## config.mk

```make
export PLATFORM = ihp-sg13g2
export DESIGN_NAME = neuron_ram_sweeper
export DESIGN_NICKNAME = d
export VERILOG_FILES = /design/src/rtl/neuron_ram_sweeper.sv
export SDC_FILE = /design/constraint.sdc
export NUM_CORES = 1
export LEC_CHECK = 0
export BUFFER_PORTS_ARGS = -buffer_cell sg13g2_buf_2
export CORE_MARGIN = 20
export CORE_UTILIZATION = 35
export CTS_CLUSTER_DIAMETER = 80
export DETAILED_ROUTE_END_ITERATION = 10
export GPL_ROUTABILITY_DRIVEN = 0
export MAX_ROUTING_LAYER = Metal4
export PLACE_DENSITY = 0.64
export SKIP_CTS_REPAIR_TIMING = 1
export SLEW_MARGIN = 40
export SYNTH_ARGS = -nofsm -noshare
export SYNTH_HDL_FRONTEND = slang
export SYNTH_SLANG_ARGS = --single-unit
```

## constraint.sdc

```tcl
create_clock -name Clock -period 3 [get_ports Clock]
set_input_delay 0.15 -clock Clock [delete_from_list [all_inputs] [get_ports Clock]]
set_output_delay 0.15 -clock Clock [all_outputs]
set_load 0.03 [all_outputs]
```

## src/rtl/neuron_ram_sweeper.sv

```systemverilog
// rtl/neuron_ram_sweeper.sv - sweeps the neuron state RAM, hands valid words to the update unit, writes merged results back
module neuron_ram_sweeper #(
    parameter int INTEGER_WIDTH        = 16,
    parameter int DATA_WIDTH_FRAC      = 32,
    parameter int DATA_WIDTH           = INTEGER_WIDTH + DATA_WIDTH_FRAC,
    parameter int TREF_WIDTH           = 5,
    parameter int NEURON_WIDTH_LOGICAL = 11,
    parameter int WORD_WIDTH           = 6 * DATA_WIDTH + TREF_WIDTH + 3 + NEURON_WIDTH_LOGICAL + 2,
    parameter int ADDR_WIDTH           = 9
) (
    input  logic                        Clock,
    input  logic                        Reset,
    input  logic                        Start,
    input  logic [ADDR_WIDTH:0]         NumNeurons,
    output logic                        Busy,
    output logic                        Done,
    output logic                        RamChipEnable,
    output logic                        RamWriteEnable,
    output logic [ADDR_WIDTH-1:0]       RamAddress,
    output logic [WORD_WIDTH-1:0]       RamWriteData,
    input  logic [WORD_WIDTH-1:0]       RamReadData,
    output logic                        NeuronValid,
    input  logic                        NeuronReady,
    output logic [WORD_WIDTH-1:0]       NeuronWord,
    input  logic                        UpdateValid,
    input  logic [DATA_WIDTH-1:0]       UpdVmem,
    input  logic [DATA_WIDTH-1:0]       UpdGex,
    input  logic [DATA_WIDTH-1:0]       UpdGin,
    input  logic [TREF_WIDTH+2:0]       UpdRefVal
);

    localparam int DW        = DATA_WIDTH;
    localparam int RW        = TREF_WIDTH + 3;
    localparam int REF_LSB   = 3 * DW;
    localparam int GIN_LSB   = 3 * DW + RW;
    localparam int GEX_LSB   = 4 * DW + RW;
    localparam int VMEM_LSB  = 5 * DW + RW;
    localparam int VALID_BIT = 6 * DW + RW + 1;

    localparam logic [ADDR_WIDTH:0]   COUNT_ONE = 1;
    localparam logic [ADDR_WIDTH-1:0] ADDR_ONE  = 1;

    typedef enum logic [2:0] {
        S_IDLE,
        S_READ,
        S_LATCH,
        S_PRESENT,
        S_WAIT_UPD,
        S_WRITE,
        S_FINISH
    } state_t;

    state_t                state;
    state_t                next_state;
    logic [ADDR_WIDTH:0]   num_neurons;
    logic [ADDR_WIDTH-1:0] addr;
    logic [WORD_WIDTH-1:0] neuron_word;
    logic [WORD_WIDTH-1:0] write_data;
    logic [WORD_WIDTH-1:0] merged_word;
    logic                  last_addr;
    logic                  read_valid;

    // The count is one bit wider than the address so a full 2**AW sweep terminates without wrapping.
    assign last_addr  = ({1'b0, addr} == (num_neurons - COUNT_ONE));
    assign read_valid = RamReadData[VALID_BIT];

    always_comb begin
        merged_word = neuron_word;
        merged_word[VMEM_LSB +: DW] = UpdVmem;
        merged_word[GEX_LSB  +: DW] = UpdGex;
        merged_word[GIN_LSB  +: DW] = UpdGin;
        merged_word[REF_LSB  +: RW] = UpdRefVal;
    end

    always_ff @(posedge Clock) begin
        if (Reset) begin
            state <= S_IDLE;
        end else begin
            state <= next_state;
        end
    end

    always_comb begin
        next_state = state;
        unique case (state)
            S_IDLE:     if (Start) next_state = (NumNeurons == '0) ? S_FINISH : S_READ;
            S_READ:     next_state = S_LATCH;
            S_LATCH: begin
                if (read_valid)     next_state = S_PRESENT;
                else if (last_addr) next_state = S_FINISH;
                else                next_state = S_READ;
            end
            S_PRESENT:  if (NeuronReady) next_state = S_WAIT_UPD;
            S_WAIT_UPD: if (UpdateValid) next_state = S_WRITE;
            S_WRITE:    next_state = last_addr ? S_FINISH : S_READ;
            S_FINISH:   next_state = S_IDLE;
            default:    next_state = S_IDLE;
        endcase
    end

    always_ff @(posedge Clock) begin
        if (Reset) begin
            num_neurons <= '0;
            addr        <= '0;
            neuron_word <= '0;
            write_data  <= '0;
        end else begin
            unique case (state)
                S_IDLE: begin
                    if (Start) begin
                        num_neurons <= NumNeurons;
                        addr        <= '0;
                    end
                end
                S_LATCH: begin
                    neuron_word <= RamReadData;
                    if (!read_valid && !last_addr) addr <= addr + ADDR_ONE;
                end
                S_WAIT_UPD: begin
                    if (UpdateValid) write_data <= merged_word;
                end
                S_WRITE: begin
                    if (!last_addr) addr <= addr + ADDR_ONE;
                end
                default: begin
                end
            endcase
        end
    end

    // RAM strobes are masked by Reset so a write-back cut short by reset never reaches the array.
    always_comb begin
        Busy           = (state != S_IDLE);
        Done           = (state == S_FINISH);
        NeuronValid    = (state == S_PRESENT);
        RamChipEnable  = !Reset && ((state == S_READ) || (state == S_WRITE));
        RamWriteEnable = !Reset && (state == S_WRITE);
    end

    assign RamAddress   = addr;
    assign NeuronWord   = neuron_word;
    assign RamWriteData = write_data;

endmodule

```

## ihp-sg13g2_excerpts/config.mk

```make
# From ihp-sg13g2/config.mk (excerpt)
# The design's config.mk overrides what is set with ?=.
export DONT_USE_CELLS += \
sg13g2_lgcp_1 \
sg13g2_sighold \
sg13g2_slgcp_1 \
sg13g2_dfrbp_2
export MIN_ROUTING_LAYER    ?= Metal2
export MAX_ROUTING_LAYER    ?= Metal5
```

## ihp-sg13g2_excerpts/tech.lef

```lef
# From ihp-sg13g2/lef/sg13g2_tech.lef (excerpt)
LAYER Metal1
  TYPE ROUTING ;
  DIRECTION HORIZONTAL ;
  PITCH 0.42 ;
  WIDTH 0.16 ;
END Metal1
LAYER Metal2
  TYPE ROUTING ;
  DIRECTION VERTICAL ;
  PITCH 0.48 ;
  WIDTH 0.20 ;
END Metal2
LAYER Metal3
  TYPE ROUTING ;
  DIRECTION HORIZONTAL ;
  PITCH 0.42 ;
  WIDTH 0.20 ;
END Metal3
LAYER Metal4
  TYPE ROUTING ;
  DIRECTION VERTICAL ;
  PITCH 0.48 ;
  WIDTH 0.20 ;
END Metal4
LAYER Metal5
  TYPE ROUTING ;
  DIRECTION HORIZONTAL ;
  PITCH 0.42 ;
  WIDTH 0.20 ;
END Metal5
# From ihp-sg13g2/lef/sg13g2_stdcell.lef (excerpt)
SITE CoreSite
  CLASS CORE ;
  SIZE 0.48 BY 3.78 ;
END CoreSite
```

## ihp-sg13g2_excerpts/setRC.tcl

```tcl
# From ihp-sg13g2/setRC.tcl (excerpt)
# Resistance in kohm and capacitance in pF, per um of wire. Final timing uses extracted values instead.
set_layer_rc -layer Metal2 -resistance 2.53519E-03 -capacitance 1.69121E-04
set_layer_rc -layer Metal3 -resistance 1.54329E-03 -capacitance 1.82832E-04
set_layer_rc -layer Metal4 -resistance 6.31424E-04 -capacitance 1.66454E-04
set_layer_rc -layer Metal5 -resistance 6.84051E-04 -capacitance 8.57431E-05
set_wire_rc -signal -resistance 2.07259E-03 -capacitance 1.73072E-04
set_wire_rc -clock -resistance 2.48603E-03 -capacitance 1.44812E-04
```

## ihp-sg13g2_excerpts/cells.lib

```liberty
/* Parts of the Liberty data used for synthesis and timing (excerpt, values as in the source). It
   holds, for a selection of cell families, the type with the most instances after synthesis of run
   1. It also covers part of the worst setup path after layout of run 1. Delay tables are given for
   some arcs of that path. Everything else is left out. */
/* ihp-sg13g2/lib/sg13g2_stdcell_typ_1p20V_25C.lib */
library (sg13g2_stdcell_typ_1p20V_25C) {
  delay_model : table_lookup;
  capacitive_load_unit (1,pf);
  leakage_power_unit : "1pW";
  time_unit : "1ns";
  voltage_unit : "1V";
  input_threshold_pct_fall : 50;
  input_threshold_pct_rise : 50;
  nom_temperature : 25;
  nom_voltage : 1.2;
  output_threshold_pct_fall : 50;
  output_threshold_pct_rise : 50;
  slew_lower_threshold_pct_fall : 20;
  slew_lower_threshold_pct_rise : 20;
  slew_upper_threshold_pct_fall : 80;
  slew_upper_threshold_pct_rise : 80;
  operating_conditions (sg13g2_stdcell_typ_1p20V_25C) {
    process : 1;
    temperature : 25;
    voltage : 1.2;
  }
  lu_table_template (TIMING_DELAY_7x7ds1) {
    variable_1 : input_net_transition;
    variable_2 : total_output_net_capacitance;
  }
  cell (sg13g2_a21oi_1) {
    area : 9.072;
    cell_leakage_power : 114.477;
    pin (Y) {
      direction : "output";
      function : "!((A1*A2)+B1)";
      timing () {
        related_pin : "A1";
        timing_sense : negative_unate;
        timing_type : combinational;
        cell_rise (TIMING_DELAY_7x7ds1) {
          index_1 ("0.0186, 0.0966, 0.174, 0.3294, 0.6408, 1.263, 2.5074");
          index_2 ("0.001, 0.0234, 0.039, 0.0648, 0.108, 0.18, 0.3");
          values ( \
            "0.0469102, 0.178703, 0.268736, 0.417645, 0.666346, 1.08112, 1.77306", \
            "0.0726478, 0.211162, 0.301619, 0.450773, 0.700058, 1.11469, 1.80719", \
            "0.0867366, 0.238452, 0.33006, 0.479457, 0.728737, 1.14493, 1.8359", \
            "0.104241, 0.286579, 0.384197, 0.536899, 0.787412, 1.20277, 1.8944", \
            "0.123357, 0.362764, 0.476565, 0.644055, 0.90416, 1.32262, 2.015", \
            "0.142695, 0.469674, 0.613915, 0.814119, 1.10644, 1.5496, 2.25152", \
            "0.167298, 0.610371, 0.806202, 1.06678, 1.42268, 1.93598, 2.69387" \
          );
        }
      }
    }
    pin (A1) {
      direction : "input";
      capacitance : 0.00301392;
    }
    pin (A2) {
      direction : "input";
      capacitance : 0.00304949;
    }
    pin (B1) {
      direction : "input";
      capacitance : 0.00287829;
    }
  }
  cell (sg13g2_buf_1) {
    area : 7.2576;
    cell_leakage_power : 110.317;
    pin (X) {
      direction : "output";
      function : "A";
      timing () {
        related_pin : "A";
        timing_sense : positive_unate;
        timing_type : combinational;
        cell_fall (TIMING_DELAY_7x7ds1) {
          index_1 ("0.0186, 0.0966, 0.174, 0.3294, 0.6408, 1.263, 2.5074");
          index_2 ("0.001, 0.0234, 0.039, 0.0648, 0.108, 0.18, 0.3");
          values ( \
            "0.0526983, 0.107891, 0.142774, 0.200168, 0.296146, 0.455843, 0.722237", \
            "0.0854813, 0.142136, 0.177085, 0.234525, 0.330515, 0.491617, 0.756459", \
            "0.105421, 0.163464, 0.198522, 0.256115, 0.352066, 0.511884, 0.778005", \
            "0.132725, 0.194589, 0.229552, 0.287209, 0.383192, 0.54323, 0.809102", \
            "0.16867, 0.237272, 0.27227, 0.32979, 0.425438, 0.585066, 0.851331", \
            "0.212305, 0.292907, 0.329177, 0.387075, 0.482603, 0.641712, 0.908017", \
            "0.262584, 0.362418, 0.402889, 0.463657, 0.559591, 0.719389, 0.985341" \
          );
        }
      }
    }
    pin (A) {
      direction : "input";
      capacitance : 0.00226339;
    }
  }
  cell (sg13g2_dfrbpq_1) {
    area : 48.9888;
    cell_leakage_power : 510.516;
    pin (Q) {
      direction : "output";
      function : "IQ";
    }
    pin (CLK) {
      direction : "input";
      capacitance : 0.00276968;
    }
    pin (D) {
      direction : "input";
      capacitance : 0.00141962;
    }
    pin (RESET_B) {
      direction : "input";
      capacitance : 0.00508666;
    }
    ff (IQ,IQN) {
      clear : "RESET_B'";
      clocked_on : "CLK";
      next_state : "D";
    }
  }
  cell (sg13g2_nand2_1) {
    area : 7.2576;
    cell_leakage_power : 81.2456;
    pin (Y) {
      direction : "output";
      function : "!(A*B)";
    }
    pin (A) {
      direction : "input";
      capacitance : 0.00288593;
    }
    pin (B) {
      direction : "input";
      capacitance : 0.00297812;
    }
  }
  cell (sg13g2_nor2_1) {
    area : 7.2576;
    cell_leakage_power : 82.9235;
    pin (Y) {
      direction : "output";
      function : "!(A+B)";
    }
    pin (A) {
      direction : "input";
      capacitance : 0.00304068;
    }
    pin (B) {
      direction : "input";
      capacitance : 0.00291906;
    }
  }
}
```

# Cells and area after synthesis of run 1, for the excerpt's cell types

Instances and area:

| library cell                  | count | total area (um^2) |
|---|---|---|
| nand2_1                       | 1270  | 9217.2 |
| dfrbpq_1                      | 640   | 31352.8 |
| a21oi_1                       | 640   | 5806.1 |
| buf_1                         | 218   | 1582.2 |
| nor2_1                        | 19    | 137.9 |
| types not in the excerpt (28) | 151   | 1625.6 |
| all cells                     | 2938  | 49721.7 |

# Cell delays on the worst setup path of the routed design of run 1

Loads are pin plus wire capacitance. Wire resistance can move a delay away from a plain table lookup.

Path type: flip-flop to flip-flop
Clock arrival at the launching flip-flop: 0.3513 ns

Arcs:

| library cell | arc      | edge in and out | wire delay to the input (ns) | input slew (ns) | load capacitance (pF) | arc delay (ns) |
|---|---|---|---|---|---|---|
| dfrbpq_1     | CLK -> Q | rise -> fall    | 0.0000                       | 0.0256          | 0.0195                | 0.2030 |
| buf_1        | A -> X   | fall -> fall    | 0.0001                       | 0.0676          | 0.0284                | 0.1404 |
| nand2b_1     | A_N -> Y | fall -> fall    | 0.0003                       | 0.0938          | 0.0160                | 0.1582 |
| nor3_1       | C -> Y   | fall -> rise    | 0.0001                       | 0.1085          | 0.0199                | 0.2569 |
| buf_2        | A -> X   | rise -> rise    | 0.0008                       | 0.2795          | 0.0506                | 0.2212 |
| buf_2        | A -> X   | rise -> rise    | 0.0015                       | 0.1116          | 0.0368                | 0.1536 |
| buf_1        | A -> X   | rise -> rise    | 0.0007                       | 0.0851          | 0.0309                | 0.1650 |
| buf_1        | A -> X   | rise -> rise    | 0.0004                       | 0.1318          | 0.0345                | 0.1897 |
| buf_1        | A -> X   | rise -> rise    | 0.0008                       | 0.1465          | 0.0415                | 0.2131 |
| nand2_1      | B -> Y   | rise -> fall    | 0.0008                       | 0.1744          | 0.0060                | 0.1014 |
| a21oi_1      | A1 -> Y  | fall -> rise    | 0.0001                       | 0.0619          | 0.0056                | 0.0890 |

Arrival: 2.2483 ns
Data required time: 3.2242 ns
Setup slack: 0.9759 ns

==> results.yml, run 1 <==
run_status:
  run_status: "complete, but fails checks"
  violations: "max-fanout violations"
routing:
  highest_layer: "Metal4"
  drc: 0
  dr_total_vias: 29040
  antenna_left: 0
  drt_iter0_markers: 1974
  totalWireLength_um: 169400
  wire_per_inst_um: 31.59
  metal2_length_um: 88320
  wl_metal3_um: 73070
  metal4WireLength_um: 7971
  via_per_inst: 5.417
  dr.pass1.iters: 5
synth:
  synthDistinctLibCells: 33
  synth_seq_cells: 640
  syn_area_per_cell_um2: 16.92
  synth_cells: 2938
  synth_top_area_share_pct: 63.06
  yosys_warnings: 1
  synth_xor_area_share_pct: 0.1460
  synth-seq-area-share_pct: 63.06
  yosysTopAreaCell: "dfrbpq_1"
  synth_comb_area_leader: "simple AND/OR/NAND/NOR gates"
  syn_area_um2: 49720
  ys.flop_type: "dfrbpq_1"
  synthSimpleGateAreaFrac_pct: 20.43
  synth.top_cells.by_count: "nand2_1 (1270), a21oi_1 (640), dfrbpq_1 (640)"
  synthMuxAreaShare_pct: 0.1460
  synth_most_common_cell: "nand2_1"
  synth_compound_area_share_pct: 12.15
  synth_area_leaders: "dfrbpq_1 (63%), nand2_1 (19%), a21oi_1 (12%)"
layout:
  fin_util_pct: 55.36
  syn_to_final_growth_pct: 56.81
  fin_nets: 5816
  drive_gt1_share_pct: 23.19
  antennaDiodeCount: 0
clocking:
  ctsLongestPathBuffers: 3
  root_buffer: "buf_16"
  numCtsBuffers: 101
  cts_tree: "done"
  path_clk_slew_ns: 0.03
  clock_latency_ns: 0.35
  htreeDepth: 4
  cts.sinks: 640
die:
  initial_core_util_pct: 35.31
  boundaryPins: 1108
  rows: 99
  n_tap_cell: 0
  dieHeight_um: 416.9
  dieArea_um2: 173800
  core_um2: 140800
  die_x_um: 416.9
sta:
  relSlewSlack_pct: 84.99
  fin_crit_ns: 2.024
  slew_violations: 0
  fin_skew_ns: 0.02148
  fin_tns_setup_ns: 0
  whs_ns: 0.1776
  drv_fanout: 1
  rsz0062_at_grt: "false"
  worst_slew_pin_slew_ns: 0.3765
  fmax_mhz: 494.1
  fin_crit_sh_pct: 67.47
  setup-violations-final: 0
  hold_violations: 0
setup_path:
  crit_top_cell: "buf_1"
  arrival_ns: 2.25
  r2r_start: "state[1]"
  startpoint: "state[1]"
  end_kind: "flip-flop"
  path_cells: "buf_1 -> nand2b_1 -> nor3_1 -> buf_2 -> buf_2 -> buf_1 -> buf_1 -> buf_1 -> nand2_1 -> a21oi_1"
  crit_path_max_incr_delay_ns: 0.26
  startpoint_type: "flip-flop"
  worstPathMaxFanout: 8
  slowest_stage: "nor3_1"
  crit_type: "flip-flop to flip-flop"
  critical_path_required_ns: 3.22
place:
  numPortBuffers: 1107
  hpwl_um: 132500
hold_path:
  hold_start: "UpdateValid"
  hp-class: "primary input to flip-flop"
run:
  max_cap_viol_count: 0
grt:
  first_global_vias: 26360
  grt-ovfl-total: 0
  grt_util_all_layers_pct: 15.34
  grt_max_degree: 17
  antenna_found_initial: 1
  grt_pass1_wl_um: 216600
power:
  power_density_nw_per_um2: 341.9
  power_leakage_uw: 4.514
  irDropWorstVdd_mv: 13.90
worst max-delay path: cells and delay by family (launching register included):
kind	cells	cell delay [ns]
buf+inv	6	1.08
flops	1	0.20
simple gates	3	0.52
compound gates	1	0.09
kinds of logic (layout without fill, tap and decap cells):
group | Yosys count | count (layout)
xor gates and xnor gates | 5 | 5
and+or+nand+nor | 1366 | 1366
DFF | 640 | 640
muxes | 4 | 4
AOI/OAI and AO/OA | 661 | 661
other | 1 | 640
buffers and inverters | 261 | 2045
power breakdown:
| part | total (µW) | switching [µW] | internal (µW) |
|---|---|---|---|
| logic | 4880 | 3170 | 1710 |
| clock network | 8440 | 2770 | 5660 |
| registers | 13300 | 440 | 12900 |
worst paths after layout:
check / slack (ns) / to / cells after the start
max: 0.98 / RamWriteData[265] / 10
min: 0.18 / state[0] / 5
max reg2reg: 0.98 / RamWriteData[265] / 10
min reg2reg: 0.29 / NeuronWord[168] / 2
routing by layer:
layer | up-vias | GRT usage [%]
Metal4 | 0 | 0.07710
Metal2 | 13810 | 27.47
Metal5 | - | -
Metal1 | 14230 | -
Metal3 | 998 | 17.87
stage by stage:
step | worst slack (ns) | total power, µW | cell area, µm² | std cells
final | 0.9759 | 26660 | 77970 | 5361
after global routing | 0.7198 | 27490 | 77970 | 5361
after CTS | 0.8960 | 26230 | 70280 | 4890
after detailed placement | 0.9162 | 17830 | 64930 | 4766
after global placement | 0.9686 | 17780 | 64930 | 4766
after floorplan | 1.476 | 15900 | 54360 | 3577
cell usage in the layout (no fill, tap or decap), drive strengths merged:
cell type	n
nor2b	5
or3	1
tiehi	640
inv	18
nand4	4
and3	5
nand3	19
nor4	8
and4	6
xnor2	4
or4	1
a221oi	4
or2	5
nor3	9
nand2b	3
dfrbpq	640
a21oi	640
a22oi	2
o21ai	10
mux2	4
and2	7
nand2	1272
nand3b	2
nor2	19
a21o	5
buf	1556
xor2	1
dlygate4sd3	471
flip-flops by register name (all words and copies together), names as in the netlist:
name          flops
RamWriteData    309
state             3
num_neurons      10
NeuronWord      309
RamAddress        9
final cells by class:
| class | count | area (µm²) |
|---|---|---|
| multi-input combinational | 2036 | 16340 |
| timing repair buffer | 1909 | 20220 |
| tie | 640 | 4645 |
| inverter | 12 | 65.32 |
| clock buffer | 118 | 5309 |
| fill | 7516 | 62860 |
| clock inverter | 6 | 38.10 |
| sequential | 640 | 31350 |
No activity file was read; power rests on OpenSTA's default activity.
==> inputs of run 2 (changes only) <==
--- a/config.mk
+++ b/config.mk
@@ -12,7 +12,7 @@
 export DETAILED_ROUTE_END_ITERATION = 10
 export GPL_ROUTABILITY_DRIVEN = 0
 export MAX_ROUTING_LAYER = Metal4
-export PLACE_DENSITY = 0.64
+export PLACE_DENSITY = 0.66
 export SKIP_CTS_REPAIR_TIMING = 1
 export SLEW_MARGIN = 40
 export SYNTH_ARGS = -nofsm -noshare
==> constraint.sdc (replaced) <==
create_clock -name Clock -period 1.6 [get_ports Clock]
set_input_delay 0.08 -clock Clock [delete_from_list [all_inputs] [get_ports Clock]]
set_output_delay 0.08 -clock Clock [all_outputs]
set_load 0.03 [all_outputs]
==> run 2 against run 1 <==
Against the previous run: the run ends with max-fanout violations, negative setup slack unresolved; sequential cell count did not move; final area rose by 1.7%; via count rose by 1.8%; first-iteration DRC count rose by 4.6%; routed wire length rose by 1.9%; setup slack got worse by 1.1 ns; combinational power rose by 100%; power rose by 89%; count of clock-buffer cells in the layout fell by 3; clock power rose by 85%; maximum frequency rose by 21%; die area did not move; largest cell class unchanged; highest routed layer unchanged.
==> results.yml, run 2 (synthesis gave the netlist of run 1 again) <==
routing:
  highest_layer: "Metal4"
  dr.pass1.iters: 5
  dr_total_vias: 29550
  drt_iter0_markers: 2065
  via_per_inst: 5.421
  wl_metal3_um: 73440
  metal2_length_um: 90530
  drc: 0
  antenna_left: 0
  totalWireLength_um: 172500
  wire_per_inst_um: 31.65
  metal4WireLength_um: 8554
sta:
  worst_slew_pin_slew_ns: 0.2752
  fin_crit_sh_pct: 104.8
  whs_ns: 0.2568
  setup-violations-final: 5
  slew_violations: 0
  drv_fanout: 1
  fin_crit_ns: 1.676
  rsz0062_at_grt: "true"
  relSlewSlack_pct: 89.02
  fmax_mhz: 596.5
  hold_violations: 0
  timing.final.ws_setup_ns: -0.07648
  fin_skew_ns: 0.04552
die:
  initial_core_util_pct: 35.31
  n_tap_cell: 0
  boundaryPins: 1108
  core_um2: 140800
  die_x_um: 416.9
  dieArea_um2: 173800
  rows: 99
  dieHeight_um: 416.9
setup_path:
  startpoint_type: "flip-flop"
  arrival_ns: 1.94
  crit_type: "flip-flop to flip-flop"
  end_kind: "flip-flop"
  critical_path_required_ns: 1.86
  r2r_cells: 12
  worstPathMaxFanout: 4
power:
  power_leakage_uw: 4.469
  power_density_nw_per_um2: 636.4
  irDropWorstVdd_mv: 26.02
grt:
  first_global_vias: 26680
  antenna_found_initial: 0
  grt-ovfl-total: 0
  grt_pass1_wl_um: 219200
  grt_util_all_layers_pct: 15.50
  grt_max_degree: 17
hold_path:
  hp-class: "primary input to flip-flop"
  hold_depth: 4
clocking:
  numCtsBuffers: 100
  cts_tree: "done"
  clock_latency_ns: 0.37
  root_buffer: "buf_16"
  cts.sinks: 640
  ctsLongestPathBuffers: 3
  htreeDepth: 4
  path_clk_slew_ns: 0.03
layout:
  fin_nets: 5904
  nFillCells: 7392
  syn_to_final_growth_pct: 59.49
  ff_latch_area_um2: 31360
  drive_gt1_share_pct: 24.78
  antennaDiodeCount: 0
  fin_util_pct: 56.31
  multi_input_area_um2: 16410
  layout_common_cells: "nand2_1 (1267), buf_2 (1172), tiehi (640)"
  layout.cells.most_common: "nand2_1"
run_status:
  run_status: "complete, but fails checks"
  violations: "max-fanout violations, negative setup slack"
run:
  max_cap_viol_count: 0
place:
  hpwl_um: 133300
  numPortBuffers: 1107
run 2: power breakdown:
group,switching [µW],internal [µW]
Combinational,6100,3730
Sequential,834,24200
Clock,5210,10400
Total,12100,38300
run 2: metal layers:
layer   GRT usage, %  up-vias
Metal5             -        -
Metal4        0.1253        0
Metal3         18.08     1106
Metal2         27.68    14010
Metal1             -    14430
run 2: final cells by class:
type                       instances  area share, %
sequential                       640          39.54
timing repair buffer            1998          27.20
multi-input combinational       2036          20.69
clock buffer                     115          6.550
tie                              640          5.857
inverter                          12        0.08236
clock inverter                    10        0.08008
run 2: path summary, 6_finish.rpt:
| check | start | to | slack, ns |
|---|---|---|---|
| min reg2reg | NeuronWord[209] | NeuronWord[209] | 0.29 |
| min | RamReadData[3] | NeuronWord[3] | 0.26 |
| max reg2reg | num_neurons[2] | state[1] | -0.08 |
| max | num_neurons[2] | state[1] | -0.08 |
run 2: worst max-delay path: stages, from the launching register on:
cell and delay (ns):
dfrbpq_2 0.19, buf_2 0.08, nor4_2 0.20, buf_2 0.14, nand2_2 0.05, mux2_1 0.14, a221oi_1 0.15, nand2_2 0.10
buf_8 0.10, buf_1 0.10, buf_16 0.09, a221oi_1 0.13, or2_1 0.10
run 2: per-stage QoR:
step	total power, µW	area, µm²	instances	TNS [ns]	setup slack [ns]
floorplan	29800	54360	3577	0	0.07580
global placement	33790	65970	4833	0	0.05679
detailed placement	33930	66020	4841	-2.036	-0.09358
CTS	49450	71280	4966	-3.190	-0.1197
global route	52040	79300	5451	-2.068	-0.1801
finish	50470	79300	5451	-0.2546	-0.07648
==> inputs of run 3 (changes only) <==
--- a/config.mk
+++ b/config.mk
@@ -6,7 +6,7 @@
 export NUM_CORES = 1
 export LEC_CHECK = 0
 export BUFFER_PORTS_ARGS = -buffer_cell sg13g2_buf_2
-export CORE_MARGIN = 20
+export CORE_MARGIN = 35
 export CORE_UTILIZATION = 35
 export CTS_CLUSTER_DIAMETER = 80
 export DETAILED_ROUTE_END_ITERATION = 10
==> run 3 against run 2 <==
Against the previous run: the run ends with max-fanout violations unresolved; count of clock-buffer cells in the layout is 3 higher; sequential share of layout area is 0.14 points higher; sequential power hardly changed; critical path type unchanged; largest cell class unchanged; largest power group unchanged.
==> results.yml, run 3 (synthesis gave the netlist of run 1 again) <==
setup_path:
  rrSetupSlack_ns: 0.06
  arrival_ns: 1.75
  crit_type: "flip-flop to flip-flop"
  end_kind: "flip-flop"
  startpoint_type: "flip-flop"
  critical_path_required_ns: 1.81
  worstPathMaxFanout: 4
clocking:
  ctsLongestPathBuffers: 3
  path_clk_slew_ns: 0.03
  numCtsBuffers: 101
  root_buffer: "buf_16"
  cts.sinks: 640
  htreeDepth: 4
  clock_latency_ns: 0.38
  cts_tree: "done"
layout:
  layout.cells.most_common: "nand2_1"
  drive_gt1_share_pct: 24.09
  fin_nets: 5894
  stdcell_count: 5440
  syn_to_final_growth_pct: 58.91
  nFillCells: 7292
  layout_common_cells: "nand2_1 (1268), buf_2 (1147), tiehi (640), a21oi_1 (640), dfrbpq_1 (639)"
routing:
  via_per_inst: 5.470
  antenna_left: 0
  dr_total_vias: 29760
  totalWireLength_um: 192200
  wire_per_inst_um: 35.32
  dr.pass1.iters: 6
  drt_iter0_markers: 2218
  drc: 0
grt:
  grt_max_degree: 17
  grt-ovfl-total: 0
  grt_pass1_wl_um: 239900
  grt_util_all_layers_pct: 15.13
  antenna_found_initial: 1
  first_global_vias: 26710
die:
  boundaryPins: 1108
  dieHeight_um: 446.9
  n_tap_cell: 0
  dieArea_um2: 199700
  core_um2: 139600
  rows: 98
  initial_core_util_pct: 35.62
  die_x_um: 446.9
sta:
  fin_crit_ns: 1.542
  worst_slew_pin_slew_ns: 0.2631
  setup-violations-final: 0
  slew_violations: 0
  drv_fanout: 1
  fin_skew_ns: 0.04894
  fmax_mhz: 648.6
  hold_violations: 0
  relSlewSlack_pct: 89.51
  fin_tns_setup_ns: 0
  fin_crit_sh_pct: 96.36
  rsz0062_at_grt: "true"
run_status:
  run_status: "complete, but fails checks"
  violations: "max-fanout violations"
power:
  power_density_nw_per_um2: 640.7
  power_leakage_uw: 4.407
  comb_power_share_pct: 19.5
  switching_power_uw: 12240
  p_int_uw: 38370
  pwr-share-clk_pct: 31.1
  p_seq_share_pct: 49.4
  irDropWorstVdd_mv: 21.42
  swShare_pct: 24.19
hold_path:
  hp-class: "primary input to flip-flop"
run:
  max_cap_viol_count: 0
place:
  numPortBuffers: 1107
  hpwl_um: 151700
  dpl.cell_count: 4839
## run 3: cell count changes in the layout (fill, tap and decap cells not counted), moves of 4 or more
cell and delta:
buf_8 -5, dlygate4sd3_1 -4, inv_1 -4, buf_1 +27
buf_2 -25
## run 3: layout make-up
| class | instances | area (µm²) | area share (%) |
|---|---|---|---|
| sequential | 640 | 31350 | 39.68 |
| timing repair buffer | 1987 | 21250 | 26.89 |
| multi-input combinational | 2036 | 16360 | 20.71 |
| clock buffer | 118 | 5287 | 6.691 |
| tie | 640 | 4645 | 5.879 |
| inverter | 12 | 65.32 | 0.08267 |
| clock inverter | 6 | 45.36 | 0.05741 |
| antenna | 1 | 5.443 | 0.006889 |
## run 3: worst max-delay path: stages, from the launching register on
cell and delay, ns:
dfrbpq_2 0.20, or4_1 0.24, buf_1 0.09, xnor2_1 0.07
nand3b_1 0.10, a221oi_1 0.24, buf_2 0.15, nand3_1 0.10
a221oi_1 0.14, or2_1 0.10
## run 3: power by group through the flow
| stage | registers, µW | clock network, µW | logic (µW) |
|---|---|---|---|
| after floorplan | 26400 | 0 | 3400 |
| after global placement | 25100 | 0 | 8800 |
| after detailed placement | 25200 | 0 | 8870 |
| after CTS | 25000 | 15900 | 8900 |
| after global routing | 25100 | 16400 | 10600 |
| final | 25000 | 15800 | 9860 |
## run 3: through the flow
stage / power [µW] / cell area, µm² / utilization [%] / setup slack, ns / hold slack (ns)
3_5_place_dp: 34030 / 65920 / 47.23 / 0.05270 / 0.2514
5_1_grt: 52200 / 79010 / 56.61 / -0.08018 / 0.01273
6_report: 50620 / 79010 / 56.61 / 0.05830 / 0.1131
2_1_floorplan: 29800 / 54360 / - / 0.07580 / 0.1858
3_3_place_gp: 33910 / 65910 / 47.22 / 0.002230 / 0.2489
4_1_cts: 49750 / 71260 / 51.05 / 0.04079 / -0.2025
## run 3: final timing paths
check,startpoint,end,depth (start not counted)
worst min register to register,NeuronWord[136],RamWriteData[136],2
worst min-delay path,UpdateValid,state[0],5
worst max-delay path,num_neurons[3],state[1],9
worst max register to register,num_neurons[3],state[1],9
## run 3: metal layers
metal / share of wire (%) / wire [µm] / up-vias / GRT usage, %
Metal1: - / - / 14400 / -
Metal2: 52 / 100500 / 14250 / 27.01
Metal3: 43 / 81970 / 1119 / 17.66
Metal4: 5.1 / 9709 / 0 / 0.1414
Metal5: 0 / 0 / - / -
